**src/rtl/fun_pkg.sv**
```systemverilog
// fun_pkg: shared FSM state type and iteration-count helper for fun_param.
// Shared by the root engine and by the multiplier sizing.
package fun_pkg;

    typedef enum logic [1:0] {
        ST_IDLE = 2'd0,
        ST_ROOT = 2'd1,
        ST_MUL  = 2'd2
    } state_t;

    // Root digits (and multiply steps): ceil(w/3) for cbrt, ceil(w/2) for sqrt.
    function automatic int fun_n(input int width, input logic sq);
        return sq ? (width + 1) / 2 : (width + 2) / 3;
    endfunction

endpackage

```
**src/rtl/fun_shift_add_mul.sv**
```systemverilog
// fun_shift_add_mul: iterative LSB-first shift-add multiplier.
// load captures operands and step count; done flags the final step.
module fun_shift_add_mul
    import fun_pkg::*;
#(
    parameter int AW = 8,
    parameter int BW = 4,
    parameter int PW = 12,
    parameter int CW = 3
) (
    input  logic          clk,
    input  logic          rst,
    input  logic          load,
    input  logic          step,
    input  logic [AW-1:0] a,
    input  logic [BW-1:0] b,
    input  logic [CW-1:0] n,
    output logic          done,
    output logic [PW-1:0] sum
);

    logic [PW-1:0] acc;
    logic [PW-1:0] mcand;
    logic [BW-1:0] mplier;
    logic [CW-1:0] cnt;

    // Partial product after the current step; final product on the done step.
    always_comb begin
        sum  = acc + (mplier[0] ? mcand : '0);
        done = step && (cnt == CW'(1));
    end

    // Accumulate one multiplier bit per step, shifting operands apart.
    always_ff @(posedge clk) begin
        if (rst) begin
            acc    <= '0;
            mcand  <= '0;
            mplier <= '0;
            cnt    <= '0;
        end else if (load) begin
            acc    <= '0;
            mcand  <= PW'(a);
            mplier <= b;
            cnt    <= n;
        end else if (step && cnt != '0) begin
            acc    <= sum;
            mcand  <= mcand << 1;
            mplier <= mplier >> 1;
            cnt    <= cnt - CW'(1);
        end
    end

endmodule

```
**src/rtl/fun_param.sv**
```systemverilog
// fun_param: result = a * floor(cbrt(b)) or a * floor(sqrt(b)), fixed latency 2*N.
// Define FUN_PARAM_SQRT_EN to honour mode_i and build the square-root datapath.
module fun_param
    import fun_pkg::*;
#(
    parameter  int WIDTH = 8,
    localparam int RES_W = WIDTH + (WIDTH + 1) / 2
) (
    input  logic             clk,
    input  logic             rst,
    input  logic             start,
    input  logic             mode_i,
    input  logic [WIDTH-1:0] a_i,
    input  logic [WIDTH-1:0] b_i,
    output logic [RES_W-1:0] result,
    output logic             busy,
    output logic             done
);

    localparam int NC = fun_n(WIDTH, 1'b0);
`ifdef FUN_PARAM_SQRT_EN
    localparam int NS  = fun_n(WIDTH, 1'b1);
    localparam int RTW = NS;
`else
    localparam int RTW = NC;
`endif
    localparam int RADW = 3 * RTW;
    localparam int RW   = 3 * RTW + 3;
    localparam int CW   = $clog2(RTW + 1);

    state_t           state;
    logic [WIDTH-1:0] a_r;
    logic [RADW-1:0]  rad;
    logic [RW-1:0]    rem;
    logic [RTW-1:0]   root;
    logic [CW-1:0]    cnt;
    logic [CW-1:0]    n_cur;

    logic [RW-1:0]    r2;
    logic [RW-1:0]    rem_sh;
    logic [RW-1:0]    d;
    logic [RW-1:0]    rem_nx;
    logic [RTW-1:0]   root_nx;
    logic [RADW-1:0]  rad_nx;
    logic [RADW-1:0]  rad_cb;

    logic             mul_load;
    logic             mul_step;
    logic             mul_done;
    logic [RES_W-1:0] mul_sum;

`ifdef FUN_PARAM_SQRT_EN
    logic             mode_r;
    logic [RADW-1:0]  rad_sq;
`else
    logic             unused_mode;
    assign unused_mode = mode_i;
`endif

    assign busy   = (state != ST_IDLE);
    assign rad_cb = RADW'(b_i) << (RADW - 3 * NC);

    // One root digit per cycle: bring down digit bits, try root bit 1.
    always_comb begin
        r2      = RW'({root, 1'b0});
        rem_sh  = RW'({rem, rad[RADW-1 -: 3]});
        d       = RW'(3) * r2 * (r2 + RW'(1)) + RW'(1);
        rad_nx  = rad << 3;
        n_cur   = CW'(NC);
`ifdef FUN_PARAM_SQRT_EN
        rad_sq  = RADW'(b_i) << (RADW - 2 * NS);
        if (mode_r) begin
            rem_sh = RW'({rem, rad[RADW-1 -: 2]});
            d      = {r2[RW-2:0], 1'b0} + RW'(1);
            rad_nx = rad << 2;
            n_cur  = CW'(NS);
        end
`endif
        if (rem_sh >= d) begin
            rem_nx  = rem_sh - d;
            root_nx = {root[RTW-2:0], 1'b1};
        end else begin
            rem_nx  = rem_sh;
            root_nx = {root[RTW-2:0], 1'b0};
        end
    end

    assign mul_load = (state == ST_ROOT) && (cnt == CW'(1));
    assign mul_step = (state == ST_MUL);

    fun_shift_add_mul #(
        .AW (WIDTH),
        .BW (RTW),
        .PW (RES_W),
        .CW (CW)
    ) u_mul (
        .clk  (clk),
        .rst  (rst),
        .load (mul_load),
        .step (mul_step),
        .a    (a_r),
        .b    (root_nx),
        .n    (n_cur),
        .done (mul_done),
        .sum  (mul_sum)
    );

    // Sequencer: latch operands, run root digits, then wait for the product.
    always_ff @(posedge clk) begin
        if (rst) begin
            state  <= ST_IDLE;
            a_r    <= '0;
            rad    <= '0;
            rem    <= '0;
            root   <= '0;
            cnt    <= '0;
            result <= '0;
            done   <= 1'b0;
`ifdef FUN_PARAM_SQRT_EN
            mode_r <= 1'b0;
`endif
        end else begin
            done <= 1'b0;
            unique case (state)
                ST_IDLE: begin
                    if (start) begin
                        a_r   <= a_i;
                        rem   <= '0;
                        root  <= '0;
                        state <= ST_ROOT;
`ifdef FUN_PARAM_SQRT_EN
                        mode_r <= mode_i;
                        if (mode_i) begin
                            rad <= rad_sq;
                            cnt <= CW'(NS);
                        end else begin
                            rad <= rad_cb;
                            cnt <= CW'(NC);
                        end
`else
                        rad <= rad_cb;
                        cnt <= CW'(NC);
`endif
                    end
                end
                ST_ROOT: begin
                    rem  <= rem_nx;
                    root <= root_nx;
                    rad  <= rad_nx;
                    cnt  <= cnt - CW'(1);
                    if (cnt == CW'(1)) begin
                        state <= ST_MUL;
                    end
                end
                ST_MUL: begin
                    if (mul_done) begin
                        result <= mul_sum;
                        done   <= 1'b1;
                        state  <= ST_IDLE;
                    end
                end
                default: state <= ST_IDLE;
            endcase
        end
    end

endmodule

```
**config.mk**
```make
export PLATFORM = ihp-sg13g2
export DESIGN_NAME = fun_param
export DESIGN_NICKNAME = d
export VERILOG_FILES = /design/src/rtl/fun_pkg.sv /design/src/rtl/fun_shift_add_mul.sv /design/src/rtl/fun_param.sv
export SDC_FILE = /design/constraint.sdc
export NUM_CORES = 1
export LEC_CHECK = 0
export BUFFER_PORTS_ARGS = -buffer_cell sg13g2_buf_2
export CAP_MARGIN = 20
export CORE_ASPECT_RATIO = 1.2
export CORE_UTILIZATION = 39
export DETAILED_ROUTE_END_ITERATION = 12
export GPL_ROUTABILITY_DRIVEN = 0
export PLACE_DENSITY = 0.6
export SYNTH_ARGS = -nofsm -noshare
export SYNTH_HDL_FRONTEND = slang
export SYNTH_HIERARCHICAL = 1
export SYNTH_SLANG_ARGS = --single-unit
```
**constraint.sdc**
```tcl
create_clock -name clk -period 2.32 [get_ports clk]
set_clock_uncertainty 0.2 [all_clocks]
set_input_delay 0 -clock clk [delete_from_list [all_inputs] [get_ports clk]]
set_output_delay 0 -clock clk [all_outputs]
set_load 0.02 [all_outputs]
```
==> qor.yml, run 1 <==
outcome:
  status: "finished, violations left"
  violations: "max-fanout violations"
global_route:
  grt_overflow: 0
  grt_max_degree: 17
  grt_pass1_vias: 4580
  grt_antenna_before_repair: 0
  grt_use_total: 0.06945
  grt_pass1_wl_um: 27810
clock_network:
  clock_path_buffers: 2
  clock-root-buffer: "buf_8"
  worstSkewPairLatency_ns: 0.29
  path_clk_slew_ns: 0.03
  cts_max_level: 4
  cts_resized: 0
  cts_tree: "built"
  clock-sinks: 75
  numCtsBuffers: 17
worst_setup_path:
  end_kind: "flip-flop"
  cp.required_ns: 2.28
  crit_type: "reg2reg"
  worstPathMaxFanout: 5
  crit_arrival_ns: 2.12
  startpoint_type: "flip-flop"
synthesis:
  yosysTopAreaCellShare: 0.4197
  ys_top_cells_by_count: "nand2_1, nor2_1, a21oi_1"
  synth_seq_cells: 75
  yosysWarnings: 4
  mappedNetlistArea_sq_um: 8754
  yosys-top-cells-area: "dfrbpq_1, nand2_1, a21oi_1"
  yosysMostFrequentCell: "nand2_1"
  syn_avg_cell_area_sq_um: 13.87
  yosysTopAreaCell: "dfrbpq_1"
  synthDistinctLibCells: 38
  syn-instance-count: 631
  seq_area_frac_synth: 0.4197
  synthFlopType: "dfrbpq_1"
power_and_ir_drop:
  switching_share: 0.2300
  seqPwrFrac: 0.453
  ir_drop_mv: 14.63
  pwr-share-clk: 0.340
  power_frac_comb: 0.206
  power_mw: 4.298
  power_density_nw_per_um2: 388.6
  intPower_mw: 3.308
  p_leak_nw: 744.7
  power.switching_mw: 0.9886
sta:
  rsz0062_at_grt: "no"
  tightest_slew_ns: 0.4958
  maxClockFrequency_mhz: 464.6
  drv_fanout: 1
  slew-limit-headroom: 0.8023
  setup_viol: 0
  final.period_utilization: 0.9278
  drv_slew: 0
  finalSetupTns_ns: 0
  finalHoldViolCount: 0
  timing.final.crit_period_ns: 2.153
  hold_ws_ns: 0.09020
drt:
  drt_pass1_iterations: 4
  routed_via_density: 5.642
  num_vias: 4598
  routed_wl_um: 16910
  wl_per_cell_um: 20.75
  postRouteAntennaNets: 0
  drt_iter0_markers: 247
  route.detailed.drc: 0
die:
  die-area_sq_um: 34200
  chipWidth_um: 171.8
  nWellTaps: 0
  pin_count: 34
  start_util: 0.3951
  core_area_sq_um: 22160
  num_rows: 43
  die_h_um: 199.1
final_layout:
  nFillCells: 1343
  nets: 832
  synthToLayoutAreaGrowth_pct: 26.32
  drive_above_1_share: 0.07730
  antenna_cells: 0
place:
  hpwl_um: 12840
  port_buffers: 32
flow_run:
  cap_violations: 0
min_path:
  hp-class: "in2reg"
==> registers in the layout, indices dropped and copies added, names as in the netlist <==
name / flops
rem: 9
done: 1
a_r: 8
rad: 9
u_mul/cnt: 2
root: 3
state: 2
cnt: 2
u_mul/acc: 12
u_mul/mplier: 3
u_mul/mcand: 12
result: 12
==> critical path, cell delays in order, from the launching register on <==
cell	delay, ns
dfrbpq_1	0.22
a22oi_1	0.20
nor2_1	0.10
a221oi_1	0.27
a21o_2	0.21
nand3_1	0.16
nand3_1	0.18
nand4_1	0.15
nand3_1	0.10
xor2_1	0.12
nand2_1	0.06
a21oi_1	0.07
==> repair_timing <==
item | 4_1_cts | 5_1_grt
endpoints found under the setup margin | 0 | 9
hold buffers | 41 | 0
hold endpoints to repair | 29 | 0
setup buffers | 0 | 3
==> cell families after synthesis <==
logic type	synth area share
multiplexers	0.01244
other	0.001658
AND/OR/NAND/NOR	0.2867
XOR/XNOR	0.06301
flip-flops	0.4197
AO/OA/AOI/OAI	0.1649
buffers and inverters	0.05161
==> cells in the final DEF, fill, tap and decap left out, types with 9 or more instances in the layout <==
master         netlist  routed
nand2_1            118     118
nor2_1              83      83
a21oi_1             80      80
tiehi                2      77
dfrbpq_1            75      75
o21ai_1             46      46
buf_1               26      45
dlygate4sd3_1        0      41
buf_2                1      34
xnor2_1             27      27
inv_1               20      25
a22oi_1             16      16
buf_16               0      16
nand3_1             14      14
and2_1              12      12
nand2b_1            11      11
xor2_1              11      11
nor2b_1             10      10
nor3_1              10      10
or2_1                9       9
==> cell type report <==
type / count / area [sq um] / area share
clock inverters: 5 / 27.22 / 0.002461
tie cells: 77 / 558.8 / 0.05053
clock buffers: 17 / 749.3 / 0.06776
inverters: 23 / 130.6 / 0.01181
repair buffers: 120 / 1305 / 0.1180
flip-flops and latches: 75 / 3674 / 0.3322
multi-input cells: 498 / 4614 / 0.4172
==> power groups by stage <==
stage | clock network (mW) | registers (mW) | logic, mW
finish | 1.46 | 1.95 | 0.887
global placement | 0 | 1.96 | 0.779
global route | 1.54 | 1.96 | 0.983
CTS | 1.50 | 1.95 | 0.847
floorplan | 0 | 1.94 | 0.636
detailed placement | 0 | 1.96 | 0.787
==> layer usage <==
metal / track usage / vias to the layer above / wire (um)
Metal5: 0 / - / 0
Metal4: 0 / 0 / 383
Metal3: 0.09871 / 95 / 6502
Metal2: 0.1881 / 2025 / 10020
Metal1: - / 2478 / -
==> through the flow <==
| stage | worst slack, ns | utilization | area [sq um] | std cells |
|---|---|---|---|---|
| after floorplan | 0.3667 | - | 9299 | 706 |
| after global placement | 0.1885 | 0.4328 | 9589 | 749 |
| after detailed placement | 0.1549 | 0.4328 | 9589 | 749 |
| after CTS | 0.1266 | 0.4980 | 11040 | 812 |
| after global routing | 0.001013 | 0.4991 | 11060 | 815 |
| final | 0.1674 | 0.4991 | 11060 | 815 |
==> worst paths after layout <==
check | cells past startpoint | slack (ns) | end | from
max | 11 | 0.17 | result[10] | u_mul/mcand[1]
min | 3 | 0.09 | cnt[0] | rst
max reg2reg | 11 | 0.17 | result[10] | u_mul/mcand[1]
min reg2reg | 2 | 0.10 | result[2] | result[2]
(Power assumes the default switching activity.)
==> run 2: changes to the inputs <==
--- a/config.mk
+++ b/config.mk
@@ -7,11 +7,10 @@
 export LEC_CHECK = 0
 export BUFFER_PORTS_ARGS = -buffer_cell sg13g2_buf_2
 export CAP_MARGIN = 20
-export CORE_ASPECT_RATIO = 1.2
 export CORE_UTILIZATION = 39
 export DETAILED_ROUTE_END_ITERATION = 12
 export GPL_ROUTABILITY_DRIVEN = 0
-export PLACE_DENSITY = 0.6
+export SETUP_SLACK_MARGIN = 0.3
 export SYNTH_ARGS = -nofsm -noshare
 export SYNTH_HDL_FRONTEND = slang
 export SYNTH_HIERARCHICAL = 1
==> run 2 against run 1 <==
The flow still finishes with violations (max-fanout violations). Flip-flop and latch count did not move. Worst setup slack improved by 0.16 ns. Clock-buffer cell count did not move. Utilization rose by 1.8 points. Sequential share of layout area fell by 0.73 points. Critical path depth rose by 1. Critical endpoint is now result[11]. Largest cell class unchanged.
==> qor.yml, run 2 (synthesized netlist as in run 1, its figures left out) <==
die:
  core_area_sq_um: 22010  # -0.68%
  pin_count: 34  # unchanged
  num_rows: 39  # -9.3%
  die-area_sq_um: 34160  # -0.13%
  chipWidth_um: 184.8  # +7.6%
  die_h_um: 184.8  # -7.2%
  nWellTaps: 0  # unchanged
  start_util: 0.3978  # +0.002704
global_route:
  grt_antenna_before_repair: 0  # unchanged
  use_metal3: 0.1059  # +0.007242
  grt_pass1_vias: 4639  # +1.3%
  grt_overflow: 0  # unchanged
  grt_max_degree: 17  # unchanged
  use_metal4: 0.0002634  # +0.0002634
  busiest_layer: "Metal2"
  grt_pass1_wl_um: 27580  # -0.85%
  grt_use_total: 0.06835  # -0.001100
  grt.metal2_usage: 0.1744  # -0.01368
place:
  port_buffers: 32  # unchanged
  dpl_cell_area_sq_um: 9587  # about the same
  hpwl_um: 12350  # -3.8%
sta:
  slew-limit-headroom: 0.8664  # +0.06414
  maxClockFrequency_mhz: 502.2  # +8.1%
  finalSetupTns_ns: 0  # unchanged
  rsz0062_at_grt: "yes"
  setup_viol: 0  # unchanged
  timing.final.crit_period_ns: 1.991  # -0.1614 ns
  finalHoldViolCount: 0  # unchanged
  drv_slew: 0  # unchanged
  final.period_utilization: 0.8583  # -0.06959
  tightest_slew_ns: 0.3350  # -0.1608 ns
  drv_fanout: 1  # unchanged
  hold_ws_ns: 0.09431  # +0.004108 ns
outcome:
  violations: "max-fanout violations"
  status: "finished, violations left"
drt:
  drt_iter0_markers: 269  # +8.9%
  route.detailed.drc: 0  # unchanged
  num_vias: 4771  # +3.8%
  postRouteAntennaNets: 0  # unchanged
  wl_per_cell_um: 20.31  # -2.1%
  routed_wl_um: 17020  # +0.66%
  drt_pass1_iterations: 4  # unchanged
  routed_via_density: 5.693  # +0.91%
min_path:
  hp-class: "reg2reg"
  hold_path_depth: 2  # -1
  min_to: "result[11]"
  hold_path_startpoint: "result[11]"
worst_setup_path:
  crit_family: "compound AO/OA/AOI/OAI gates"
  worst-path-buf-inv: 1  # +1
  path_cells: "a22oi_1 -> o21ai_1 -> a221oi_1 -> a21o_2 -> nand3_1 -> nand4_1 -> buf_2 -> a21oi_2 -> o21ai_1 -> xnor2_1 -> nand2_1 -> a21oi_1"
  crit_type: "reg2reg"
  crit_path_top_delay_cell: "a221oi_1"
  path_common_cell: "o21ai_1"
  reg2reg_to: "result[11]"
  max_stage_delay_ns: 0.21  # -0.06 ns
  crit-reg2reg-launch: "u_mul/acc[1]"
  cp.required_ns: 2.28  # about the same
  worstPathMaxFanout: 4  # -1
  rr_worst_depth: 12  # +1
  ff2ff_setup_slack_ns: 0.33  # +0.16 ns
  crit_arrival_ns: 1.95  # -0.17 ns
  end_kind: "flip-flop"
  startpoint_type: "flip-flop"
final_layout:
  synthToLayoutAreaGrowth_pct: 29.91
  antenna_cells: 0  # unchanged
  fin_area_sq_um: 11370  # +2.8%
  drive_above_1_share: 0.1169  # +0.03964
  reg_top3: "result (12), u_mul/acc (12), u_mul/mcand (12)"
  final_common_cell: "nand2_1"
  most-common-layout-cells: "nand2_1, nor2_1, a21oi_1, tiehi, dfrbpq_1"
  nets: 855  # +2.8%
power_and_ir_drop:
  p_leak_nw: 730.8  # -1.9%
  power_mw: 4.406  # +2.5%
  ir_drop_mv: 6.834  # -53%
  power_density_nw_per_um2: 387.4  # -0.30%
flow_run:
  cap_violations: 0  # unchanged
clock_network:
  clock_path_buffers: 2  # unchanged
  path_clk_slew_ns: 0.03  # about the same
  clock-sinks: 75  # unchanged
  numCtsBuffers: 17  # unchanged
  cts_tree: "built"
  cts_max_level: 4  # unchanged
  worstSkewPairLatency_ns: 0.29  # about the same
  clock-root-buffer: "buf_8"
run 2: changes by cell type in the layout (fill, tap and decap cells not counted), moves of 2 or more:
| cell | delta |
|---|---|
| a21oi_1 | -2 |
| nor2_1 | -4 |
| dfrbpq_2 | +12 |
| nor2_2 | +4 |
| nor4_1 | -2 |
| buf_2 | +7 |
| a21oi_2 | +2 |
| dfrbpq_1 | -12 |
| buf_1 | +11 |
| inv_4 | +2 |
| nor4_2 | +2 |
| buf_4 | +3 |
run 2: where the power goes:
part           switching (mW)  internal [mW]
logic                   0.528          0.462
clock network           0.435           1.04
registers              0.0599           1.88
run 2: metal layers:
layer | share of wire | vias to the layer above | routed length (um)
Metal2 | 0.54 | 2120 | 9241
Metal4 | 0.037 | 0 | 635
Metal1 | - | 2520 | -
Metal5 | 0 | - | 0
Metal3 | 0.42 | 131 | 7144
run 2: worst reg2reg max path, stage delays in order, from the launching register on:
cell	delay (ns)
dfrbpq_2	0.20
a22oi_1	0.18
o21ai_1	0.10
a221oi_1	0.21
a21o_2	0.19
nand3_1	0.16
nand4_1	0.09
buf_2	0.11
a21oi_2	0.05
o21ai_1	0.13
xnor2_1	0.12
nand2_1	0.06
a21oi_1	0.07
run 2: final cells by class:
cell class | count | area, sq um
fill | 1267 | 10630
multi-input combinational | 498 | 4670
sequential | 75 | 3696
timing repair buffer | 143 | 1531
clock buffer | 17 | 749.3
tie | 77 | 558.8
inverter | 23 | 139.7
clock inverter | 5 | 27.22
run 2: what timing repair did:
| action | 4_1_cts | 5_1_grt |
|---|---|---|
| hold endpoints to repair | 31 | 0 |
| hold buffers | 42 | 0 |
| pin swaps | 6 | 26 |
| resized for setup | 4 | 33 |
| setup endpoints to repair | 15 | 26 |
| setup buffers | 6 | 19 |
run 2: through the flow:
stage,setup slack [ns],std cells,utilization
after floorplan,0.3667,706,-
after global placement,0.2505,749,0.4357
after detailed placement,0.2198,749,0.4357
after CTS,0.2877,819,0.5048
after global routing,0.2223,838,0.5168
final,0.3289,838,0.5168
run 2: worst max path at each step:
stage | slack (ns) | start | to | depth (start not counted)
finish | 0.33 | u_mul/acc[1] | result[11] | 12
CTS | 0.29 | u_mul/mcand[1] | u_mul/acc[10] | 9
global placement | 0.25 | root[1] | rem[8] | 10
global route | 0.22 | u_mul/acc[1] | result[10] | 11
floorplan | 0.37 | root[1] | rem[6] | 9
detailed placement | 0.22 | root[1] | rem[8] | 12
==> run 3: changes to the inputs <==
--- a/config.mk
+++ b/config.mk
@@ -5,10 +5,10 @@
 export SDC_FILE = /design/constraint.sdc
 export NUM_CORES = 1
 export LEC_CHECK = 0
-export BUFFER_PORTS_ARGS = -buffer_cell sg13g2_buf_2
 export CAP_MARGIN = 20
 export CORE_UTILIZATION = 39
 export DETAILED_ROUTE_END_ITERATION = 12
+export DONT_BUFFER_PORTS = 1
 export GPL_ROUTABILITY_DRIVEN = 0
 export SETUP_SLACK_MARGIN = 0.3
 export SYNTH_ARGS = -nofsm -noshare
==> constraint.sdc (replaced) <==
create_clock -name clk -period 1.8 [get_ports clk]
set_clock_uncertainty 0.2 [all_clocks]
set_input_delay 0 -clock clk [delete_from_list [all_inputs] [get_ports clk]]
set_output_delay 0 -clock clk [all_outputs]
set_load 0.02 [all_outputs]
==> run 3 against run 2 <==
The flow finishes with violations (max-fanout violations, negative setup slack). Fmax increased by 2.5%. Clock-buffer cell count increased by 9. Combinational power increased by 28%. Worst setup slack got worse by 0.47 ns. First-iteration DRC count increased by 7.4%. Flip-flop and latch count unchanged. Sequential power increased by 29%. Via count increased by 2.2%. Total power increased by 30%. Clock power increased by 34%. Critical path depth decreased by 1. Highest routed layer unchanged.
==> qor.yml, run 3 (synthesized netlist as in run 1, its figures left out) <==
sta:
  maxClockFrequency_mhz: 514.8  # +2.5%
  timing.final.crit_period_ns: 1.943  # -0.04850 ns
  setup_ws_ns: -0.1426  # -0.4715 ns
  finalHoldViolCount: 0  # unchanged
  drv_fanout: 2  # +1
  final.period_utilization: 1.079  # +0.2210
  tightest_slew_ns: 0.2613  # -0.07369 ns
  finalSetupTns_ns: -1.656  # -1.656 ns
  setup_viol: 22  # +22
  slew-limit-headroom: 0.8958  # +0.02939
  drv_slew: 0  # unchanged
  rsz0062_at_grt: "yes"
final_layout:
  final_cells: 880  # +5.0%
  synthToLayoutAreaGrowth_pct: 33.53
  fin_area_sq_um: 11690  # +2.8%
  nets: 888  # +3.9%
  utilization: 0.5312  # +0.01443
  antenna_cells: 0  # unchanged
  reg_top3: "result (12), u_mul/acc (12), u_mul/mcand (12)"
  drive_above_1_share: 0.1080  # -0.008991
  most-common-layout-cells: "buf_1, nand2_1, nor2_1, tiehi, a21oi_1"
  final_common_cell: "buf_1"
outcome:
  status: "finished, violations left"
  violations: "max-fanout violations, negative setup slack"
clock_network:
  cts_tree: "built"
  cts_max_level: 4  # unchanged
  worstSkewPairLatency_ns: 0.29  # about the same
  clock-root-buffer: "buf_8"
  clock-sinks: 75  # unchanged
  path_clk_slew_ns: 0.03  # about the same
  numCtsBuffers: 17  # unchanged
  clock_path_buffers: 2  # unchanged
drt:
  routed_wl_um: 17590  # +3.3%
  routed_via_density: 5.542  # -2.7%
  drt_pass1_iterations: 4  # unchanged
  num_vias: 4877  # +2.2%
  postRouteAntennaNets: 0  # unchanged
  drt_iter0_markers: 289  # +7.4%
  route.detailed.drc: 0  # unchanged
  wl_per_cell_um: 19.98  # -1.6%
power_and_ir_drop:
  p_leak_nw: 711.9  # -2.6%
  power_density_nw_per_um2: 491.5  # +27%
  pwr-share-clk: 0.342  # +0.008
  ir_drop_mv: 6.581  # -3.7%
  power_frac_comb: 0.222  # -0.003
  seqPwrFrac: 0.436  # -0.005
  switching_share: 0.2346  # +0.002514
  power.switching_mw: 1.348  # +32%
  intPower_mw: 4.397  # +30%
worst_setup_path:
  startpoint_type: "flip-flop"
  crit-reg2reg-launch: "u_mul/acc[1]"
  crit_start: "u_mul/acc[1]"
  ff2ff_setup_slack_ns: -0.14  # -0.47 ns
  reg2reg_to: "u_mul/acc[9]"
  worstPathMaxFanout: 4  # unchanged
  crit_arrival_ns: 1.92  # -0.03 ns
  rr_worst_depth: 11  # -1
  end_kind: "flip-flop"
  cp.required_ns: 1.78  # -0.50 ns
  crit_type: "reg2reg"
  crit_end: "u_mul/acc[9]"
place:
  dp_worst_setup_slack_ns: -0.1180  # -0.3379 ns
  dpl_cell_area_sq_um: 9771  # +1.9%
  port_buffers: 0  # -100%
  hpwl_um: 12670  # +2.6%
  dp.cells: 770  # +2.8%
global_route:
  grt_pass1_wl_um: 27870  # +1.1%
  grt_overflow: 0  # unchanged
  grt.metal2_usage: 0.1754  # +0.001054
  use_metal3: 0.1109  # +0.004914
  busiest_layer: "Metal2"
  use_metal4: 0  # -0.0002634
  grt_antenna_before_repair: 0  # unchanged
  grt_use_total: 0.06992  # +0.001563
  grt_pass1_vias: 4627  # -0.26%
  grt_max_degree: 56  # +39
die:
  die_h_um: 184.8  # unchanged
  start_util: 0.3978  # unchanged
  nWellTaps: 0  # unchanged
  die-area_sq_um: 34160  # unchanged
  pin_count: 34  # unchanged
  chipWidth_um: 184.8  # unchanged
  num_rows: 39  # unchanged
  core_area_sq_um: 22010  # unchanged
flow_run:
  cap_violations: 0  # unchanged
min_path:
  hp-class: "in2reg"
-- run 3: metrics by stage --
| stage | total power [mW] | hold slack (ns) |
|---|---|---|
| after floorplan | 3.320 | -0.1473 |
| after global placement | 3.541 | -0.1286 |
| after detailed placement | 3.567 | -0.1287 |
| after CTS | 5.661 | -0.4468 |
| after global routing | 5.993 | 0.06806 |
| final | 5.745 | 0.05856 |
-- run 3: layout make-up --
| cell class | count | area (sq um) |
|---|---|---|
| clock buffer | 26 | 814.7 |
| clock inverter | 5 | 27.22 |
| fill | 1252 | 10320 |
| inverter | 23 | 130.6 |
| multi-input combinational | 498 | 4741 |
| sequential | 75 | 3687 |
| tie | 77 | 558.8 |
| timing repair buffer | 176 | 1731 |
-- run 3: worst min path at each step --
| stage | depth (start not counted) | start | endpoint | slack (ns) |
|---|---|---|---|---|
| 6_report | 4 | rst | rem[0] | 0.06 |
| 5_1_grt | 4 | rst | rem[0] | 0.07 |
| 4_1_cts | 1 | rst | a_r[7] | -0.45 |
| 3_5_place_dp | 1 | rst | a_r[1] | -0.13 |
| 3_3_place_gp | 1 | rst | a_r[2] | -0.13 |
| 2_1_floorplan | 1 | rst | u_mul/cnt[1] | -0.15 |
-- run 3: worst max-delay path, cell delays in order, from the launching register on --
cell	delay [ns]
dfrbpq_2	0.19
a22oi_1	0.15
o21ai_1	0.09
a221oi_1	0.20
a21o_2	0.18
nand3_1	0.15
nand3_1	0.14
buf_2	0.11
xor2_1	0.13
buf_1	0.10
nand2_2	0.05
mux2_1	0.13
-- run 3: metal layers --
metal	wire length, um	part of all wire
Metal5	0	0
Metal2	9016	0.51
Metal4	726	0.041
Metal3	7844	0.45
-- run 3: power groups by stage --
| stage | combinational, mW | clock, mW | sequential, mW |
|---|---|---|---|
| CTS | 1.14 | 2.02 | 2.50 |
| global placement | 1.02 | 0 | 2.52 |
| finish | 1.27 | 1.97 | 2.50 |
| floorplan | 0.823 | 0 | 2.50 |
| detailed placement | 1.05 | 0 | 2.52 |
| global route | 1.40 | 2.08 | 2.52 |
-- run 3: what timing repair did --
action / 4_1_cts / 5_1_grt
pin swaps: 40 / 34
resized for setup: 20 / 26
endpoints found under the hold margin: 70 / 63
hold buffers: 8 / 26
setup endpoints to repair: 34 / 39
setup buffers: 25 / 20
